[src/rtl/ntm_modular_multiplier_arbiter.sv]
// ntm_modular_multiplier_arbiter
//
// Purpose: shares one iterative modular multiplier (result = A*B mod X, with a
// START/READY handshake) among REQUESTERS clients. A round-robin pointer picks
// the next client. The winner's operands are latched and the multiplier is
// started. The result is returned with a one-cycle DONE strobe to that client.
//
// Ports:
//   CLK          rising-edge clock
//   RST          asynchronous active-high reset (shared with the multiplier)
//   REQ_IN       per-client request level
//   GNT_OUT      registered one-hot grant
//   DONE_OUT     one-cycle completion strobe to the granted client
//   ERROR_OUT    valid with DONE: operation rejected because X was zero
//   DATA_A_IN    packed client A operands, client i at [i*DATA_SIZE +: DATA_SIZE]
//   DATA_B_IN    packed client B operands, same packing
//   DATA_X_IN    packed client moduli, same packing
//   DATA_OUT     result, valid with DONE, holds otherwise
//   MUL_START    start pulse to the multiplier
//   MUL_READY    multiplier done pulse
//   MUL_DATA_A   latched A to the multiplier
//   MUL_DATA_B   latched B to the multiplier
//   MUL_DATA_X   latched X to the multiplier
//   MUL_DATA_IN  multiplier result
module ntm_modular_multiplier_arbiter #(
  parameter int DATA_SIZE  = 64,
  parameter int REQUESTERS = 4,
  parameter int INDEX_SIZE = $clog2(REQUESTERS)
) (
  input  logic                             CLK,
  input  logic                             RST,
  input  logic [REQUESTERS-1:0]            REQ_IN,
  output logic [REQUESTERS-1:0]            GNT_OUT,
  output logic [REQUESTERS-1:0]            DONE_OUT,
  output logic                             ERROR_OUT,
  input  logic [REQUESTERS*DATA_SIZE-1:0]  DATA_A_IN,
  input  logic [REQUESTERS*DATA_SIZE-1:0]  DATA_B_IN,
  input  logic [REQUESTERS*DATA_SIZE-1:0]  DATA_X_IN,
  output logic [DATA_SIZE-1:0]             DATA_OUT,
  output logic                             MUL_START,
  input  logic                             MUL_READY,
  output logic [DATA_SIZE-1:0]             MUL_DATA_A,
  output logic [DATA_SIZE-1:0]             MUL_DATA_B,
  output logic [DATA_SIZE-1:0]             MUL_DATA_X,
  input  logic [DATA_SIZE-1:0]             MUL_DATA_IN
);

  typedef enum logic [1:0] {
    ST_IDLE,
    ST_ISSUE,
    ST_WAIT,
    ST_RESPOND
  } state_t;

  state_t                 r_state, w_stateNext;
  logic [INDEX_SIZE-1:0]  r_ptr, w_ptrNext;
  logic [INDEX_SIZE-1:0]  r_idx, w_idxNext;
  logic [REQUESTERS-1:0]  r_gnt, w_gntNext;
  logic [REQUESTERS-1:0]  r_done, w_doneNext;
  logic                   r_error, w_errorNext;
  logic [DATA_SIZE-1:0]   r_data, w_dataNext;
  logic                   r_start, w_startNext;
  logic [DATA_SIZE-1:0]   r_mulA, w_mulANext;
  logic [DATA_SIZE-1:0]   r_mulB, w_mulBNext;
  logic [DATA_SIZE-1:0]   r_mulX, w_mulXNext;

  logic                   w_found;
  logic [INDEX_SIZE-1:0]  w_win;
  logic [INDEX_SIZE:0]    w_cand;
  logic [DATA_SIZE-1:0]   w_selA, w_selB, w_selX;
  logic [REQUESTERS-1:0]  w_winOneHot;
  logic [INDEX_SIZE-1:0]  w_ptrInc;

  // Round-robin search: walk the clients starting at the pointer, wrapping
  // modulo REQUESTERS. The candidate carries one extra bit so the wrap works
  // for non-power-of-two client counts.
  always_comb begin
    w_found = 1'b0;
    w_win   = '0;
    w_cand  = '0;
    for (int i = 0; i < REQUESTERS; i++) begin
      w_cand = {1'b0, r_ptr} + (INDEX_SIZE+1)'(i);
      if (w_cand >= (INDEX_SIZE+1)'(REQUESTERS))
        w_cand = w_cand - (INDEX_SIZE+1)'(REQUESTERS);
      if (!w_found && REQ_IN[w_cand[INDEX_SIZE-1:0]]) begin
        w_found = 1'b1;
        w_win   = w_cand[INDEX_SIZE-1:0];
      end
    end
  end

  assign w_selA      = DATA_A_IN[int'(w_win)*DATA_SIZE +: DATA_SIZE];
  assign w_selB      = DATA_B_IN[int'(w_win)*DATA_SIZE +: DATA_SIZE];
  assign w_selX      = DATA_X_IN[int'(w_win)*DATA_SIZE +: DATA_SIZE];
  assign w_winOneHot = REQUESTERS'(1) << w_win;
  assign w_ptrInc    = (r_idx == INDEX_SIZE'(REQUESTERS-1)) ? '0 : r_idx + INDEX_SIZE'(1);

  // Next-state and next-output logic. Every output is a register, so entering
  // a state sets that state's outputs: MUL_START is high during ISSUE, and
  // DONE/DATA/ERROR are valid during RESPOND. A zero modulus skips the
  // multiplier entirely, because it would never signal READY.
  always_comb begin
    w_stateNext = r_state;
    w_ptrNext   = r_ptr;
    w_idxNext   = r_idx;
    w_gntNext   = r_gnt;
    w_doneNext  = r_done;
    w_errorNext = r_error;
    w_dataNext  = r_data;
    w_startNext = 1'b0;
    w_mulANext  = r_mulA;
    w_mulBNext  = r_mulB;
    w_mulXNext  = r_mulX;
    case (r_state)
      ST_IDLE: begin
        if (w_found) begin
          w_gntNext  = w_winOneHot;
          w_idxNext  = w_win;
          w_mulANext = w_selA;
          w_mulBNext = w_selB;
          w_mulXNext = w_selX;
          if (w_selX == '0) begin
            w_errorNext = 1'b1;
            w_dataNext  = '0;
            w_doneNext  = w_winOneHot;
            w_stateNext = ST_RESPOND;
          end else begin
            w_startNext = 1'b1;
            w_stateNext = ST_ISSUE;
          end
        end
      end
      ST_ISSUE: begin
        w_stateNext = ST_WAIT;
      end
      ST_WAIT: begin
        // A client that dropped its request still gets DATA_OUT updated,
        // but its DONE strobe is suppressed.
        if (MUL_READY) begin
          w_dataNext  = MUL_DATA_IN;
          w_errorNext = 1'b0;
          w_doneNext  = r_gnt & REQ_IN;
          w_stateNext = ST_RESPOND;
        end
      end
      ST_RESPOND: begin
        w_doneNext  = '0;
        w_gntNext   = '0;
        w_ptrNext   = w_ptrInc;
        w_stateNext = ST_IDLE;
      end
      default: begin
        w_stateNext = ST_IDLE;
      end
    endcase
  end

  // State and output registers.
  always_ff @(posedge CLK or posedge RST) begin
    if (RST) begin
      r_state <= ST_IDLE;
      r_ptr   <= '0;
      r_idx   <= '0;
      r_gnt   <= '0;
      r_done  <= '0;
      r_error <= 1'b0;
      r_data  <= '0;
      r_start <= 1'b0;
      r_mulA  <= '0;
      r_mulB  <= '0;
      r_mulX  <= '0;
    end else begin
      r_state <= w_stateNext;
      r_ptr   <= w_ptrNext;
      r_idx   <= w_idxNext;
      r_gnt   <= w_gntNext;
      r_done  <= w_doneNext;
      r_error <= w_errorNext;
      r_data  <= w_dataNext;
      r_start <= w_startNext;
      r_mulA  <= w_mulANext;
      r_mulB  <= w_mulBNext;
      r_mulX  <= w_mulXNext;
    end
  end

  assign GNT_OUT    = r_gnt;
  assign DONE_OUT   = r_done;
  assign ERROR_OUT  = r_error;
  assign DATA_OUT   = r_data;
  assign MUL_START  = r_start;
  assign MUL_DATA_A = r_mulA;
  assign MUL_DATA_B = r_mulB;
  assign MUL_DATA_X = r_mulX;

endmodule

[config.mk]
export PLATFORM = ihp-sg13g2
export DESIGN_NAME = ntm_modular_multiplier_arbiter
export DESIGN_NICKNAME = d
export VERILOG_FILES = /design/src/rtl/ntm_modular_multiplier_arbiter.sv
export SDC_FILE = /design/constraint.sdc
export NUM_CORES = 1
export LEC_CHECK = 0
export BUFFER_PORTS_ARGS = -buffer_cell sg13g2_buf_2
export CAP_MARGIN = 20
export CORE_AREA = 35 35 342 345
export CTS_BUF_LIST = sg13g2_buf_16
export DETAILED_ROUTE_END_ITERATION = 16
export DIE_AREA = 0 0 377 380
export SKIP_CTS_REPAIR_TIMING = 1
export SYNTH_ARGS = -nofsm -noshare
export SYNTH_HDL_FRONTEND = slang
export SYNTH_SLANG_ARGS = --single-unit
export TNS_END_PERCENT = 10
[constraint.sdc]
create_clock -name CLK -period 5.7 [get_ports CLK]
set_clock_uncertainty 0.05 [all_clocks]
set_input_delay 0.285 -clock CLK [delete_from_list [all_inputs] [get_ports CLK]]
set_output_delay 0.285 -clock CLK [all_outputs]
set_load 0.02 [all_outputs]
# Word-level counts from Yosys, hierarchy flattened

Cells that the tools add are included.

Bits in writable memories: 0
Output and inout port bits: 266
Memories kept: 0
Flip-flop bits (word level): 272
Word-level logic and storage cells: 97
Latch bits: 0
ROM bits: 0

Bitwise gates (word level): 1
Shifts and indexed selects: 4
Eq/ne operators: 7
Muxes and demuxes: 42
Divide/modulo/power cells: 0
Add/subtract/negate cells: 8
Magnitude comparators: 8
$mul: 0
Reduce and logical (&&, ||, !) cells: 16

Operator list:

| cell                  | number |
|---|---|
| $shiftx A256 B9 Y64   | 3 |
| $mux W64              | 3 |
| $pmux W64 S2          | 1 |
| $logic_not A64 Y1     | 1 |
| $mux W2               | 12 |
| $mux W4               | 4 |
| $mux W1               | 14 |
| $lt A2 B3 Y1 const B  | 4 |
| $pmux W4 S3           | 1 |
| $ge A3 B3 Y1 const B  | 3 |
| $bmux W1 S2           | 4 |
| $pmux W2 S4           | 1 |
| $pmux W4 S2           | 1 |
| $reduce_and A4 Y1     | 2 |
| $sub A2 B1 Y2 const B | 4 |
| $add A2 B2 Y3 const B | 2 |
| $eq A2 B2 Y1 const B  | 3 |
| $ne A2 B2 Y1 const B  | 3 |
| $reduce_and A2 Y1     | 3 |
| $and A4 B4 Y4         | 1 |
| $reduce_bool A2 Y1    | 2 |
| $shl A1 B2 Y4 const A | 1 |
| $add A2 B1 Y3 const B | 1 |
| $ge A2 B3 Y1 const B  | 1 |
| other kinds (7)       | 11 |

# Logic depth before layout (Yosys ltp)

Gate-level depths: netlist (run 1).

Depth after elaboration: 19
Depth in mapped cells: 16
Depth with buffers taken out: 9

# Worst setup path after synthesis (run 1)

No wires, ideal clock.

Path kind: input-to-reg
Start: in REQ_IN[2]
End: reg r_data[0] (netlist: DATA_OUT[0])
Setup slack: 3.456 ns
Arrival time: 2.075 ns
Setup time: 0.119 ns
Buffers on the path: 6
Stages on the path: 15
Cells stage by stage: buf_16 -> nor2b_2 -> nor2b_1 -> or3_1 -> buf_8 -> buf_4 -> mux4_1 -> nor4_2 -> nand4_1 -> nor4_2 -> buf_8 -> o21ai_1 -> buf_8 -> buf_16 -> a21o_1

Longest elaborated chain between the ends: 16
Elaborated cells on any way between the ends: 27
Those cells by class: eq/ne (2); shift (1); mux (16); reduce/logical (8)

RTL lines:

| item                            | line | source |
|---|---|---|
| from (decl)                     | 32   | `input logic [REQUESTERS-1:0] REQ_IN,` |
| $bmux W1 S2                     | 85   | `if (!w_found && REQ_IN[w_cand[INDEX_SIZE-1:0]]) begin` |
| $mux W1 (implied by the code)   | 85   |  |
| $mux W1                         | 85   |  |
| $logic_not A1 Y1                | 85   |  |
| $logic_and A1 B1 Y1             | 85   |  |
| $mux W1                         | 85   |  |
| $logic_not A1 Y1                | 85   |  |
| $logic_and A1 B1 Y1             | 85   |  |
| $mux W1                         | 85   |  |
| $logic_not A1 Y1                | 85   |  |
| $logic_and A1 B1 Y1             | 85   |  |
| $mux W2                         | 85   |  |
| $shiftx A256 B9 Y64             | 94   | `assign w_selX = DATA_X_IN[int'(w_win)*DATA_SIZE +: DATA_SIZE];` |
| $logic_not A64 Y1               | 122  | `if (w_selX == '0) begin` |
| $ne A2 B2 Y1 (no line)          | -    |  |
| $reduce_and A4 Y1 (no line) (*) | -    |  |
| to (signal assigned)            | 179  | `r_data <= w_dataNext;` |
| to (decl)                       | 61   | `logic [DATA_SIZE-1:0] r_data, w_dataNext;` |

Every way passes the cells marked *; elsewhere a longest branch is shown, timed or not. The select of a mux whose other input is x is not followed.
A chain may end at the register's enable or synchronous reset.

# Worst setup path in the final report (run 1)

Start: reg r_ptr[1]
End: reg r_data[59] (netlist: DATA_OUT[59])

Longest elaborated chain between the ends: 18
Elaborated cells on any way between the ends: 42
Those cells by class: add/sub (7); order compare (4); eq/ne (2); shift (1); mux (20); reduce/logical (8)

RTL lines:

| item                                                   | line | source |
|---|---|---|
| from (decl)                                            | 56   | `logic [INDEX_SIZE-1:0] r_ptr, w_ptrNext;` |
| from (signal assigned)                                 | 174  | `r_ptr <= w_ptrNext;` |
| branches (longest 17 deep; another with $add A2 B1 Y3) | -    |  |
| $reduce_and A4 Y1 (no line) (*)                        | -    |  |

Mark *: on every way between the ends. The select of a mux whose other input is x is not followed.

==> results of run 1 <==
==> cell usage after synthesis, types with 2 or more instances <==
| library cell | count |
|---|---|
| or2_1 | 2 |
| nand3_1 | 2 |
| nand4_1 | 4 |
| nor4_2 | 17 |
| a21o_1 | 68 |
| o21ai_1 | 12 |
| dfrbpq_1 | 272 |
| nor3_1 | 7 |
| buf_4 | 3 |
| nor2b_1 | 6 |
| a21oi_1 | 10 |
| nor4_1 | 2 |
| a22oi_1 | 3 |
| buf_16 | 12 |
| nand2_1 | 12 |
| buf_1 | 69 |
| mux4_1 | 192 |
| nand2b_1 | 2 |
| buf_8 | 12 |
| mux2_1 | 194 |
| inv_1 | 4 |
| nor2_1 | 6 |
| and2_1 | 66 |
==> tightest hold or removal path, stage by stage <==
cell	delay (ns)
buf_2	0.06
and2_1	0.06
a21o_1	0.07
==> through the flow <==
| stage | util | instances |
|---|---|---|
| after floorplan | - | 987 |
| after global placement | 0.4047 | 2161 |
| after detailed placement | 0.4047 | 2161 |
| after CTS | 0.4284 | 2210 |
| after global routing | 0.4284 | 2210 |
| final | 0.4284 | 2210 |
==> layout by cell type, fill, tap and decap left out, types with 7 or more instances in the layout <==
master       n
mux4_1     192
buf_1      155
buf_2     1114
mux2_1     194
o21ai_1     12
a21oi_1     10
buf_16      49
nor3_1       7
nand2_1     12
nor4_2      17
dfrbpq_1   272
a21o_1      68
and2_1      66
==> metal layers <==
metal	global-route usage	vias to the layer above	wire, um
Metal3	0.1950	281	62350
Metal5	0.002311	-	707
Metal2	0.2595	6868	65960
Metal1	-	6751	-
Metal4	0.004723	26	3063
==> power by group through the flow <==
stage / Clock [uW] / Combinational, uW / Sequential [uW]
4_1_cts: 1860 / 4840 / 4290
6_report: 1850 / 4780 / 4270
2_1_floorplan: 0 / 2770 / 4730
5_1_grt: 1940 / 5070 / 4360
3_5_place_dp: 0 / 4830 / 4300
3_3_place_gp: 0 / 4790 / 4290
==> kinds of logic after synthesis <==
group | after synthesis
muxes | 386
AOI/OAI and AO/OA | 95
buffers and inverters | 101
DFF | 272
xor gates and xnor gates | 1
and+or+nand+nor | 132
==> layout make-up <==
type / instances / area (um^2)
Clock buffer: 49 / 2223
Fill cell: 5470 / 53680
Inverter: 4 / 21.77
Multi-Input combinational cell: 614 / 13390
Sequential cell: 272 / 13330
Timing Repair Buffer: 1271 / 11270
==> flip-flops by register name (all words and copies together) (netlist names), 4 cells and up <==
| signal | flops |
|---|---|
| MUL_DATA_B | 64 |
| GNT_OUT | 4 |
| MUL_DATA_A | 64 |
| DATA_OUT | 64 |
| MUL_DATA_X | 64 |
| DONE_OUT | 4 |
==> path summary, 6_finish.rpt <==
kind	cells after the start	to	start	slack, ns
worst max-delay path	15	DATA_OUT[59]$_DFFE_PP0P_	r_ptr[1]$_DFFE_PP0P_	2.14
worst min-delay path	3	DATA_OUT[18]$_DFFE_PP0P_	MUL_DATA_IN[18]	0.18
worst min register to register	2	ERROR_OUT$_DFFE_PP0P_	ERROR_OUT$_DFFE_PP0P_	0.24
max in group asynchronous	8	MUL_DATA_X[42]$_DFFE_PP0P_	RST	3.90
worst max register to register	15	DATA_OUT[59]$_DFFE_PP0P_	r_ptr[1]$_DFFE_PP0P_	2.14
min in group asynchronous	3	DATA_OUT[53]$_DFFE_PP0P_	RST	0.55
==> summary.md, run 1 <==
| Metric | Value |
|---|---|
| IO buf count | 1104 |
| Pleak | 3.694 uW |
| Cell Rows | 81 |
| XOR/XNOR Fraction of Synth Area | 0.0005162 |
| Crit start category | register |
| Crit Path Class | reg -> reg |
| Core area | 93910 um^2 |
| Setup ws final | 2.145 ns |
| Clock Tree Buf Depth | 3 |
| Routed Antenna Nets | 0 |
| Cell internal pwr | 7658 uW |
| Die height | 380 um |
| Area after DPL | 38010 um^2 |
| Syn nets | 1826 |
| Synth top area share | 0.4739 |
| Max incr delay on CP | 0.37 ns |
| Setup TNS | 0 ns |
| Setup-failing EPs final | 0 |
| Tapcell Cnt | 0 |
| Worst-Skew Late Latency | 0.27 ns |
| Drt total wl | 132100 um |
| DIE AREA | 143300 um^2 |
| Die Wd | 377 um |
| CP endpoint kind | register |
| TritonCTS clock tree | built |
| Design Area, Final | 40230 um^2 |
| Worst EP arrival | 3.66 ns |
| Sequential fraction of design power | 0.392 |
| Most common cell on crit path | buf_1 |
| Worst slew pin tran | 1.369 ns |
| Drt via density | 6.301 |
| Pwr Total | 10910 uW |
| Post-synthesis sequential area ratio | 0.4739 |
| Final min period | 3.555 ns |
| Synth Warn # | 1 |
| WL per Instance | 59.76 um |
| Initial antenna violation count | 1 |
| Gpl congestion | 0.6700 |
| Pwr dens | 271.1 nW/um^2 |
| Max-fanout violation count | 0 |
| H-tree levels | 3 |
| Initial DRT Pass Iterations | 4 |
| Slew HR | 0.4540 |
| Worst-path fanout max | 8 |
| Synthesis-stage register bit count | 272 |
| Syn Std Cell Area | 28120 um^2 |
| Power share of the clock group | 0.170 |
| Slew Viols, Final | 0 |
| MaxCap Viol Count | 0 |
| Fmax | 0.2813 GHz |
| RSZ-0062 raised after global routing | no |
| GRT Residual Overflow | 0 |
| CTS Buf Count | 43 |
| Share of layout cells above drive strength 1 | 0.5371 |
| Gate power share | 0.438 |
| Outcome | complete, no violations |
| Initial Utilization | 0.2994 |
| Diode count | 0 |
| Net Sw Frac | 0.2975 |
| CP top delay family | buffers and inverters |
| Clock root cell | buf_16 |
| Cell Chain, Critical Path | nand2_2, a21oi_1, or3_1, buf_2, buf_1, buf_1, mux4_1, nor4_2, nand4_1, nor4_2, o21ai_1, buf_1, buf_1, buf_1, a21o_1 |
| DRT iter0 DRCs | 845 |
| WP data required | 5.80 ns |
| Cell taking the most area after synthesis | dfrbpq_1 |
| Final hold slack | 0.1849 ns |
| Worst-path clk slew | 0.02 ns |
| Vias post-DR | 13930 |
| Crit path buffers/inverters | 6 |
| Pre-CTS setup slack | 1.817 ns |
| Layout area overhead | 43.07% |
| Vias in the first global route | 15470 |
| Fin nets | 3045 |
| Maximum vdd drop | 3.554 mV |
| Area contributors post-synth | dfrbpq_1, mux4_1, mux2_1 |
| # IOs | 1105 |
| Sw Pwr | 3244 uW |
| Total Routing Usage GR | 0.1139 |
| First-pass GRT wire length | 168700 um |
| TritonCTS Sinks | 272 |
| Post-Syn Instances | 987 |
| Mux cell area share after synthesis | 0.3854 |
| Worst path slowest cell | buf_1 |
| Cell variety after synth | 33 |
| Simple-Gate Fraction of Synth Area | 0.05033 |
| Post-DP HPWL | 120100 um |
| Avg Inst Size Synth | 28.49 um^2 |
| Synth Flop Type | dfrbpq_1 |
| Period utilisation layout | 0.6237 |
| Post-synthesis compound-gate area fraction | 0.04000 |
| Largest net degree at the start of global routing | 9 |
| Hold Vio Cnt, Final | 0 |
| Hold Path Class | in -> reg |
| Number of remaining DRC errors | 0 |
| Largest family of logic cells by synthesized area | multiplexers |
Power figures use the tool's default switching activity.
==> inputs of run 2 (changes only) <==
--- a/config.mk
+++ b/config.mk
@@ -5,12 +5,13 @@
 export SDC_FILE = /design/constraint.sdc
 export NUM_CORES = 1
 export LEC_CHECK = 0
+export ABC_AREA = 1
 export BUFFER_PORTS_ARGS = -buffer_cell sg13g2_buf_2
 export CAP_MARGIN = 20
-export CORE_AREA = 35 35 342 345
+export CORE_AREA = 35 35 343 346
 export CTS_BUF_LIST = sg13g2_buf_16
 export DETAILED_ROUTE_END_ITERATION = 16
-export DIE_AREA = 0 0 377 380
+export DIE_AREA = 0 0 378 381
 export SKIP_CTS_REPAIR_TIMING = 1
 export SYNTH_ARGS = -nofsm -noshare
 export SYNTH_HDL_FRONTEND = slang
==> constraint.sdc (replaced) <==
create_clock -name CLK -period 3.3 [get_ports CLK]
set_clock_uncertainty 0.05 [all_clocks]
set_input_delay 0.165 -clock CLK [delete_from_list [all_inputs] [get_ports CLK]]
set_output_delay 0.165 -clock CLK [all_outputs]
set_load 0.02 [all_outputs]
==> run 2 against run 1 <==
Critical path depth rose by 15. First-iteration DRC count increased by 65%. Utilization is 3.3 points higher. Critical path type unchanged. Largest cell class is now flip-flops and latches. Highest routed layer unchanged.
==> summary.md, run 2 <==
| Metric | Value |
|---|---|
| FF-to-FF setup slack | 0.29 ns (-1.86 ns) |
| First-pass GRT wire length | 191500 um (+14%) |
| Worst-path clk slew | 0.03 ns (about the same) |
| Share of layout cells above drive strength 1 | 0.4263 (-0.1108) |
| Final core occ | 0.4615 (+0.03314) |
| Cell Rows | 81 (unchanged) |
| Hold Vio Cnt, Final | 0 (unchanged) |
| Drt via density | 6.030 (-4.3%) |
| Fin nets | 4131 (+36%) |
| Crit Path Class | reg -> reg |
| Setup-failing EPs final | 0 (unchanged) |
| IO buf count | 1104 (unchanged) |
| Max-fanout violation count | 0 (unchanged) |
| Hold Path Class | in -> reg |
| Tapcell Cnt | 0 (unchanged) |
| GRT Residual Overflow | 0 (unchanged) |
| Max incr delay on CP | 0.21 ns (-0.16 ns) |
| Fmax | 0.3320 GHz (+18%) |
| Period utilisation layout | 0.9128 (+0.2891) |
| Area contributors post-synth | dfrbpq_1, nor2b_1, a221oi_1 |
| Clock Tree Buf Depth | 3 (unchanged) |
| Most common cell on crit path | nand2_2 |
| Slew HR | 0.8622 (+0.4083) |
| TritonCTS Sinks | 272 (unchanged) |
| Total Routing Usage GR | 0.1275 (+0.01362) |
| Post-DP HPWL | 134100 um (+12%) |
| WP data required | 3.40 ns (-2.40 ns) |
| Synth Flop Type | dfrbpq_1 |
| R2R depth | 30 (+15) |
| Syn nets | 2797 (+53%) |
| H-tree levels | 3 (unchanged) |
| Outcome | complete, no violations |
| Post-synthesis sequential area ratio | 0.4445 (-0.02936) |
| Setup ws final | 0.2877 ns (-1.857 ns) |
| Setup TNS | 0 ns (unchanged) |
| Most frequent cell after synthesis | dfrbpq_1 |
| Synth top area share | 0.4445 (-0.02936) |
| Cell variety after synth | 28 (-15%) |
| CP endpoint kind | register |
| CTS Buf Count | 43 (unchanged) |
| Initial antenna violation count | 0 (-1) |
| Layout area overhead | 45.02% |
| Avg Inst Size Synth | 15.31 um^2 (-46%) |
| DRT iter0 DRCs | 1393 (+65%) |
| MaxCap Viol Count | 0 (unchanged) |
| Number of remaining DRC errors | 0 (unchanged) |
| Clock root cell | buf_16 |
| Core area | 94210 um^2 (+0.31%) |
| Gpl congestion | 0.6755 (+0.82%) |
| Drt total wl | 151000 um (+14%) |
| Initial Utilization | 0.3182 (+0.01883) |
| Cell taking the most area after synthesis | dfrbpq_1 |
| Crit path launch | r_ptr[0]$_DFFE_PP0P_ |
| Commonest non-fill, non-tap cell in the layout | buf_2 |
| WL per Instance | 45.83 um (-23%) |
| # IOs | 1105 (unchanged) |
| Worst-Skew Late Latency | 0.27 ns (about the same) |
| Synth Warn # | 1 (unchanged) |
| Worst R2R End | DATA_OUT[28]$_DFFE_PP0P_ |
| Initial DRT Pass Iterations | 5 (+1) |
| Pre-CTS setup slack | 0.02316 ns (-1.794 ns) |
| Largest net degree at the start of global routing | 9 (unchanged) |
| Vias post-DR | 19880 (+43%) |
| TritonCTS clock tree | built |
| Slew Viols, Final | 0 (unchanged) |
| RR Startpoint | r_ptr[0]$_DFFE_PP0P_ |
| # fillers | 5781 (+5.7%) |
| Worst path slowest cell | dfrbpq_1 |
| Area after DPL | 40110 um^2 (+5.5%) |
| Worst slew pin tran | 0.3455 ns (-1.024 ns) |
| Synth cell count leaders | dfrbpq_1, inv_1, nor2b_1 |
| Worst EP arrival | 3.11 ns (-0.55 ns) |
| Die Wd | 378 um (+0.27%) |
| Vias in the first global route | 19670 (+27%) |
| Design Area, Final | 43480 um^2 (+8.1%) |
| Final min period | 3.012 ns (-0.5431 ns) |
| Commonest non-fill, non-tap cells in the layout | buf_2, dfrbpq_1, inv_1 |
| Syn Std Cell Area | 29980 um^2 (+6.6%) |
| Post-Syn Instances | 1958 (+98%) |
| Routed Antenna Nets | 0 (unchanged) |
| Crit start category | register |
| Synthesis-stage register bit count | 272 (unchanged) |
| Worst-path fanout max | 8 (unchanged) |
| DIE AREA | 144000 um^2 (+0.53%) |
| Die height | 381 um (+0.26%) |
| Worst setup path endpoint | DATA_OUT[28]$_DFFE_PP0P_ |
| Diode count | 0 (unchanged) |
-- run 2: cell types whose count changed after synthesis, moves of 65 or more --
cell	previous run	this run
a21o_1	68	0
a21oi_1	10	168
a221oi_1	1	128
a22oi_1	3	130
and2_1	66	1
inv_1	4	269
mux2_1	194	64
mux4_1	192	0
nand2_1	12	85
nand2_2	1	112
nor2_1	6	72
nor2b_1	6	234
-- run 2: area by class of cell --
| class | instances | area, um^2 | share of cell area |
|---|---|---|---|
| Sequential cell | 272 | 13330 | 0.3065 |
| Timing Repair Buffer | 1445 | 13230 | 0.3042 |
| Multi-Input combinational cell | 1258 | 13200 | 0.3037 |
| Clock buffer | 49 | 2223 | 0.05112 |
| Inverter | 272 | 1499 | 0.03447 |
-- run 2: cells by family (layout without fill, tap and decap cells) --
family	after synthesis	after routing	synth area share
mux	64	64	0.03874
buf+inv	428	1766	0.1154
flops	272	272	0.4445
compound gates	528	528	0.1957
simple gates	663	663	0.2042
xor+xnor	3	3	0.001453
-- run 2: worst min path at each step --
stage	from	end	slack, ns	cells past startpoint
finish	MUL_READY	r_state[1]$_DFFE_PP0P_	0.05	4
global placement	DATA_OUT[13]$_DFFE_PP0P_	DATA_OUT[13]$_DFFE_PP0P_	0.23	2
CTS	MUL_DATA_IN[36]	DATA_OUT[36]$_DFFE_PP0P_	-0.05	3
detailed placement	DATA_OUT[60]$_DFFE_PP0P_	DATA_OUT[60]$_DFFE_PP0P_	0.23	2
floorplan	MUL_DATA_IN[10]	DATA_OUT[10]$_DFFE_PP0P_	0.22	2
global route	DATA_B_IN[26]	MUL_DATA_B[26]$_DFFE_PP0P_	0.0003	3
-- run 2: worst max-delay path: cells and delay by family, from the launching register on --
kind	cells	cell delay (ns)
buffers and inverters	9	0.96
DFF	1	0.21
and+or+nand+nor	20	1.58
AOI/OAI and AO/OA	1	0.06
-- run 2: metrics by stage --
| stage | hold WS [ns] | std cells |
|---|---|---|
| 6_report | 0.05286 | 3296 |
| 5_1_grt | 0.0003136 | 3296 |
| 4_1_cts | -0.05019 | 3225 |
| 3_5_place_dp | 0.2309 | 3176 |
| 3_3_place_gp | 0.2264 | 3176 |
| 2_1_floorplan | 0.2247 | 1958 |
-- run 2: metal layers --
layer   wire, um  part of all wire  global-route usage  vias to the layer above
Metal3     72060              0.48              0.2224                      764
Metal1         -                 -                   -                     9511
Metal2     71800              0.48              0.2865                     9562
Metal5      1174            0.0078            0.003317                        -
Metal4      6009             0.040            0.003343                       38
Power of run 2 is not shown: default switching activity piles up to over one toggle a cycle in this logic, so the estimate is an artifact.
==> inputs of run 3 (changes only) <==
--- a/config.mk
+++ b/config.mk
@@ -5,13 +5,12 @@
 export SDC_FILE = /design/constraint.sdc
 export NUM_CORES = 1
 export LEC_CHECK = 0
-export ABC_AREA = 1
 export BUFFER_PORTS_ARGS = -buffer_cell sg13g2_buf_2
 export CAP_MARGIN = 20
-export CORE_AREA = 35 35 343 346
+export CORE_AREA = 35 35 342 345
 export CTS_BUF_LIST = sg13g2_buf_16
 export DETAILED_ROUTE_END_ITERATION = 16
-export DIE_AREA = 0 0 378 381
+export DIE_AREA = 0 0 377 380
 export SKIP_CTS_REPAIR_TIMING = 1
 export SYNTH_ARGS = -nofsm -noshare
 export SYNTH_HDL_FRONTEND = slang
==> run 3 against run 2 <==
Hold slack improved by 0.013 ns. Critical endpoint is now DATA_OUT[9]$_DFFE_PP0P_. Critical path depth shrank 16. First-iteration DRC count fell by 42%.
==> summary.md, run 3 (synthesized netlist as in run 1, its figures left out) <==
| Metric | Value |
|---|---|
| Drt total wl | 133700 um (-11%) |
| Initial Utilization | 0.2994 (-0.01883) |
| H-tree levels | 3 (unchanged) |
| DIE AREA | 143300 um^2 (-0.53%) |
| Die Wd | 377 um (-0.26%) |
| Worst-path clk slew | 0.02 ns (about the same) |
| Fmax | 0.3383 GHz (+1.9%) |
| MaxCap Viol Count | 0 (unchanged) |
| TritonCTS clock tree | built |
| Tapcell Cnt | 0 (unchanged) |
| Worst path slowest cell | o21ai_1 |
| Period utilisation layout | 0.8958 (-0.01706) |
| Pwr dens | 466.9 nW/um^2 |
| Hold Path Class | in -> reg |
| Slew Viols, Final | 0 (unchanged) |
| Worst-path fanout max | 8 (unchanged) |
| Fin nets | 3067 (-26%) |
| TritonCTS Sinks | 272 (unchanged) |
| Drt via density | 6.324 (+4.9%) |
| Worst-Skew Late Latency | 0.28 ns (about the same) |
| Post-DP HPWL | 121100 um (-9.7%) |
| Core area | 93910 um^2 (-0.31%) |
| Vias post-DR | 14120 (-29%) |
| Pleak | 3.686 uW |
| Diode count | 0 (unchanged) |
| Worst slew pin tran | 0.6633 ns (+0.3178 ns) |
| Clock root cell | buf_16 |
| IO buf count | 1104 (unchanged) |
| Final min period | 2.956 ns (-0.05628 ns) |
| Slew HR | 0.7355 (-0.1268) |
| CTS Buf Count | 43 (unchanged) |
| # fillers | 5435 (-6.0%) |
| Setup TNS | 0 ns (unchanged) |
| Register area | 13330 um^2 (unchanged) |
| # IOs | 1105 (unchanged) |
| Gpl congestion | 0.6929 (+2.6%) |
| Share of layout cells above drive strength 1 | 0.5399 (+0.1136) |
| Crit Path Class | reg -> reg |
| Number of remaining DRC errors | 0 (unchanged) |
| Vias in the first global route | 15460 (-21%) |
| First-pass GRT wire length | 170000 um (-11%) |
| Max incr delay on CP | 0.31 ns (+0.10 ns) |
| Maximum vdd drop | 5.619 mV |
| Commonest non-fill, non-tap cells in the layout | buf_2, dfrbpq_1, mux2_1 |
| Max-fanout violation count | 0 (unchanged) |
| WP data required | 3.40 ns (about the same) |
| Hold Vio Cnt, Final | 0 (unchanged) |
| Die height | 380 um (-0.26%) |
| Crit start category | register |
| Setup-failing EPs final | 0 (unchanged) |
| WL per Instance | 59.91 um (+31%) |
| Outcome | complete, no violations |
| DRT iter0 DRCs | 813 (-42%) |
| CP endpoint kind | register |
| Largest net degree at the start of global routing | 9 (unchanged) |
| Layout area overhead | 44.18% |
| Design Area, Final | 40540 um^2 (-6.8%) |
| Initial DRT Pass Iterations | 4 (-1) |
| Crit path buffers/inverters | 5 (-4) |
| RSZ-0062 raised after global routing | no |
| Total Routing Usage GR | 0.1152 (-0.01235) |
| Cell Chain, Critical Path | nand2b_1, a21oi_2, or3_1, buf_8, buf_2, buf_1, mux4_1, nor4_2, nand4_1, nor4_2, o21ai_1, buf_4, buf_2, a21o_1 |
| CP top delay family | simple AND/OR/NAND/NOR gates |
| Cell Rows | 81 (unchanged) |
| Worst EP arrival | 3.06 ns (-0.05 ns) |
| Commonest non-fill, non-tap cell in the layout | buf_2 |
| Initial antenna violation count | 3 (+3) |
| Clock Tree Buf Depth | 3 (unchanged) |
| Area after DPL | 38200 um^2 (-4.7%) |
| GRT Residual Overflow | 0 (unchanged) |
| Routed Antenna Nets | 0 (unchanged) |
| Area occupied by multi-input gates | 13390 um^2 (+1.4%) |
-- run 3: changes by cell type in the layout (fill, tap and decap cells not counted), sizes merged, moves of 68 or more --
cell    change
inv       -268
nor2b     -250
mux4      +192
a21oi     -184
nand2     -184
mux2      +130
a221oi    -127
a22oi     -127
nor2      -118
buf        -94
a21o       +68
-- run 3: power by group --
group	internal, uW	switching [uW]
Sequential	6760	632
Clock	2160	1050
Combinational	4380	3950
Total	13300	5630
-- run 3: metal layers --
layer	GRT usage	wire [um]
Metal5	0.003042	972
Metal4	0.004548	3280
Metal3	0.1928	62040
Metal2	0.2672	67440
-- run 3: metrics by stage --
| step | worst slack, ns | total power (uW) | cells | utilization | hold WS, ns |
|---|---|---|---|---|---|
| 5_1_grt | 0.05623 | 19710 | 2232 | 0.4317 | 0.001038 |
| 4_1_cts | 0.2670 | 19030 | 2225 | 0.4305 | -0.008399 |
| 3_3_place_gp | 0.2288 | 15730 | 2176 | 0.4068 | 0.2294 |
| 3_5_place_dp | 0.1584 | 15810 | 2176 | 0.4068 | 0.2353 |
| 6_report | 0.3440 | 18930 | 2232 | 0.4317 | 0.06572 |
| 2_1_floorplan | 0.5549 | 12910 | 987 | - | 0.2312 |
-- run 3: worst paths after layout --
check	slack [ns]	from	endpoint	cells past startpoint
setup / recovery	0.34	r_ptr[1]$_DFFE_PP0P_	DATA_OUT[9]$_DFFE_PP0P_	14
hold / removal	0.07	MUL_DATA_IN[2]	DATA_OUT[2]$_DFFE_PP0P_	3
setup reg to reg	0.34	r_ptr[1]$_DFFE_PP0P_	DATA_OUT[9]$_DFFE_PP0P_	14
hold reg to reg	0.25	ERROR_OUT$_DFFE_PP0P_	ERROR_OUT$_DFFE_PP0P_	2
max in group asynchronous	2.09	RST	MUL_DATA_X[26]$_DFFE_PP0P_	6
min in group asynchronous	0.26	RST	DATA_OUT[4]$_DFFE_PP0P_	3
-- run 3: worst register-to-register path: stages (launching register included) --
cell and delay, ns:
dfrbpq_1 0.22, nand2b_1 0.12, a21oi_2 0.09, or3_1 0.13, buf_8 0.11, buf_2 0.20, buf_1 0.20, mux4_1 0.30
nor4_2 0.18, nand4_1 0.24, nor4_2 0.28, o21ai_1 0.31, buf_4 0.16, buf_2 0.12, a21o_1 0.13
-- run 3: final cells by class --
class | instances | area share
multi-input cells | 614 | 0.3303
repair buffers | 1293 | 0.2856
inverters | 4 | 0.0005818
flip-flops and latches | 272 | 0.3287
clock buffers | 49 | 0.05482
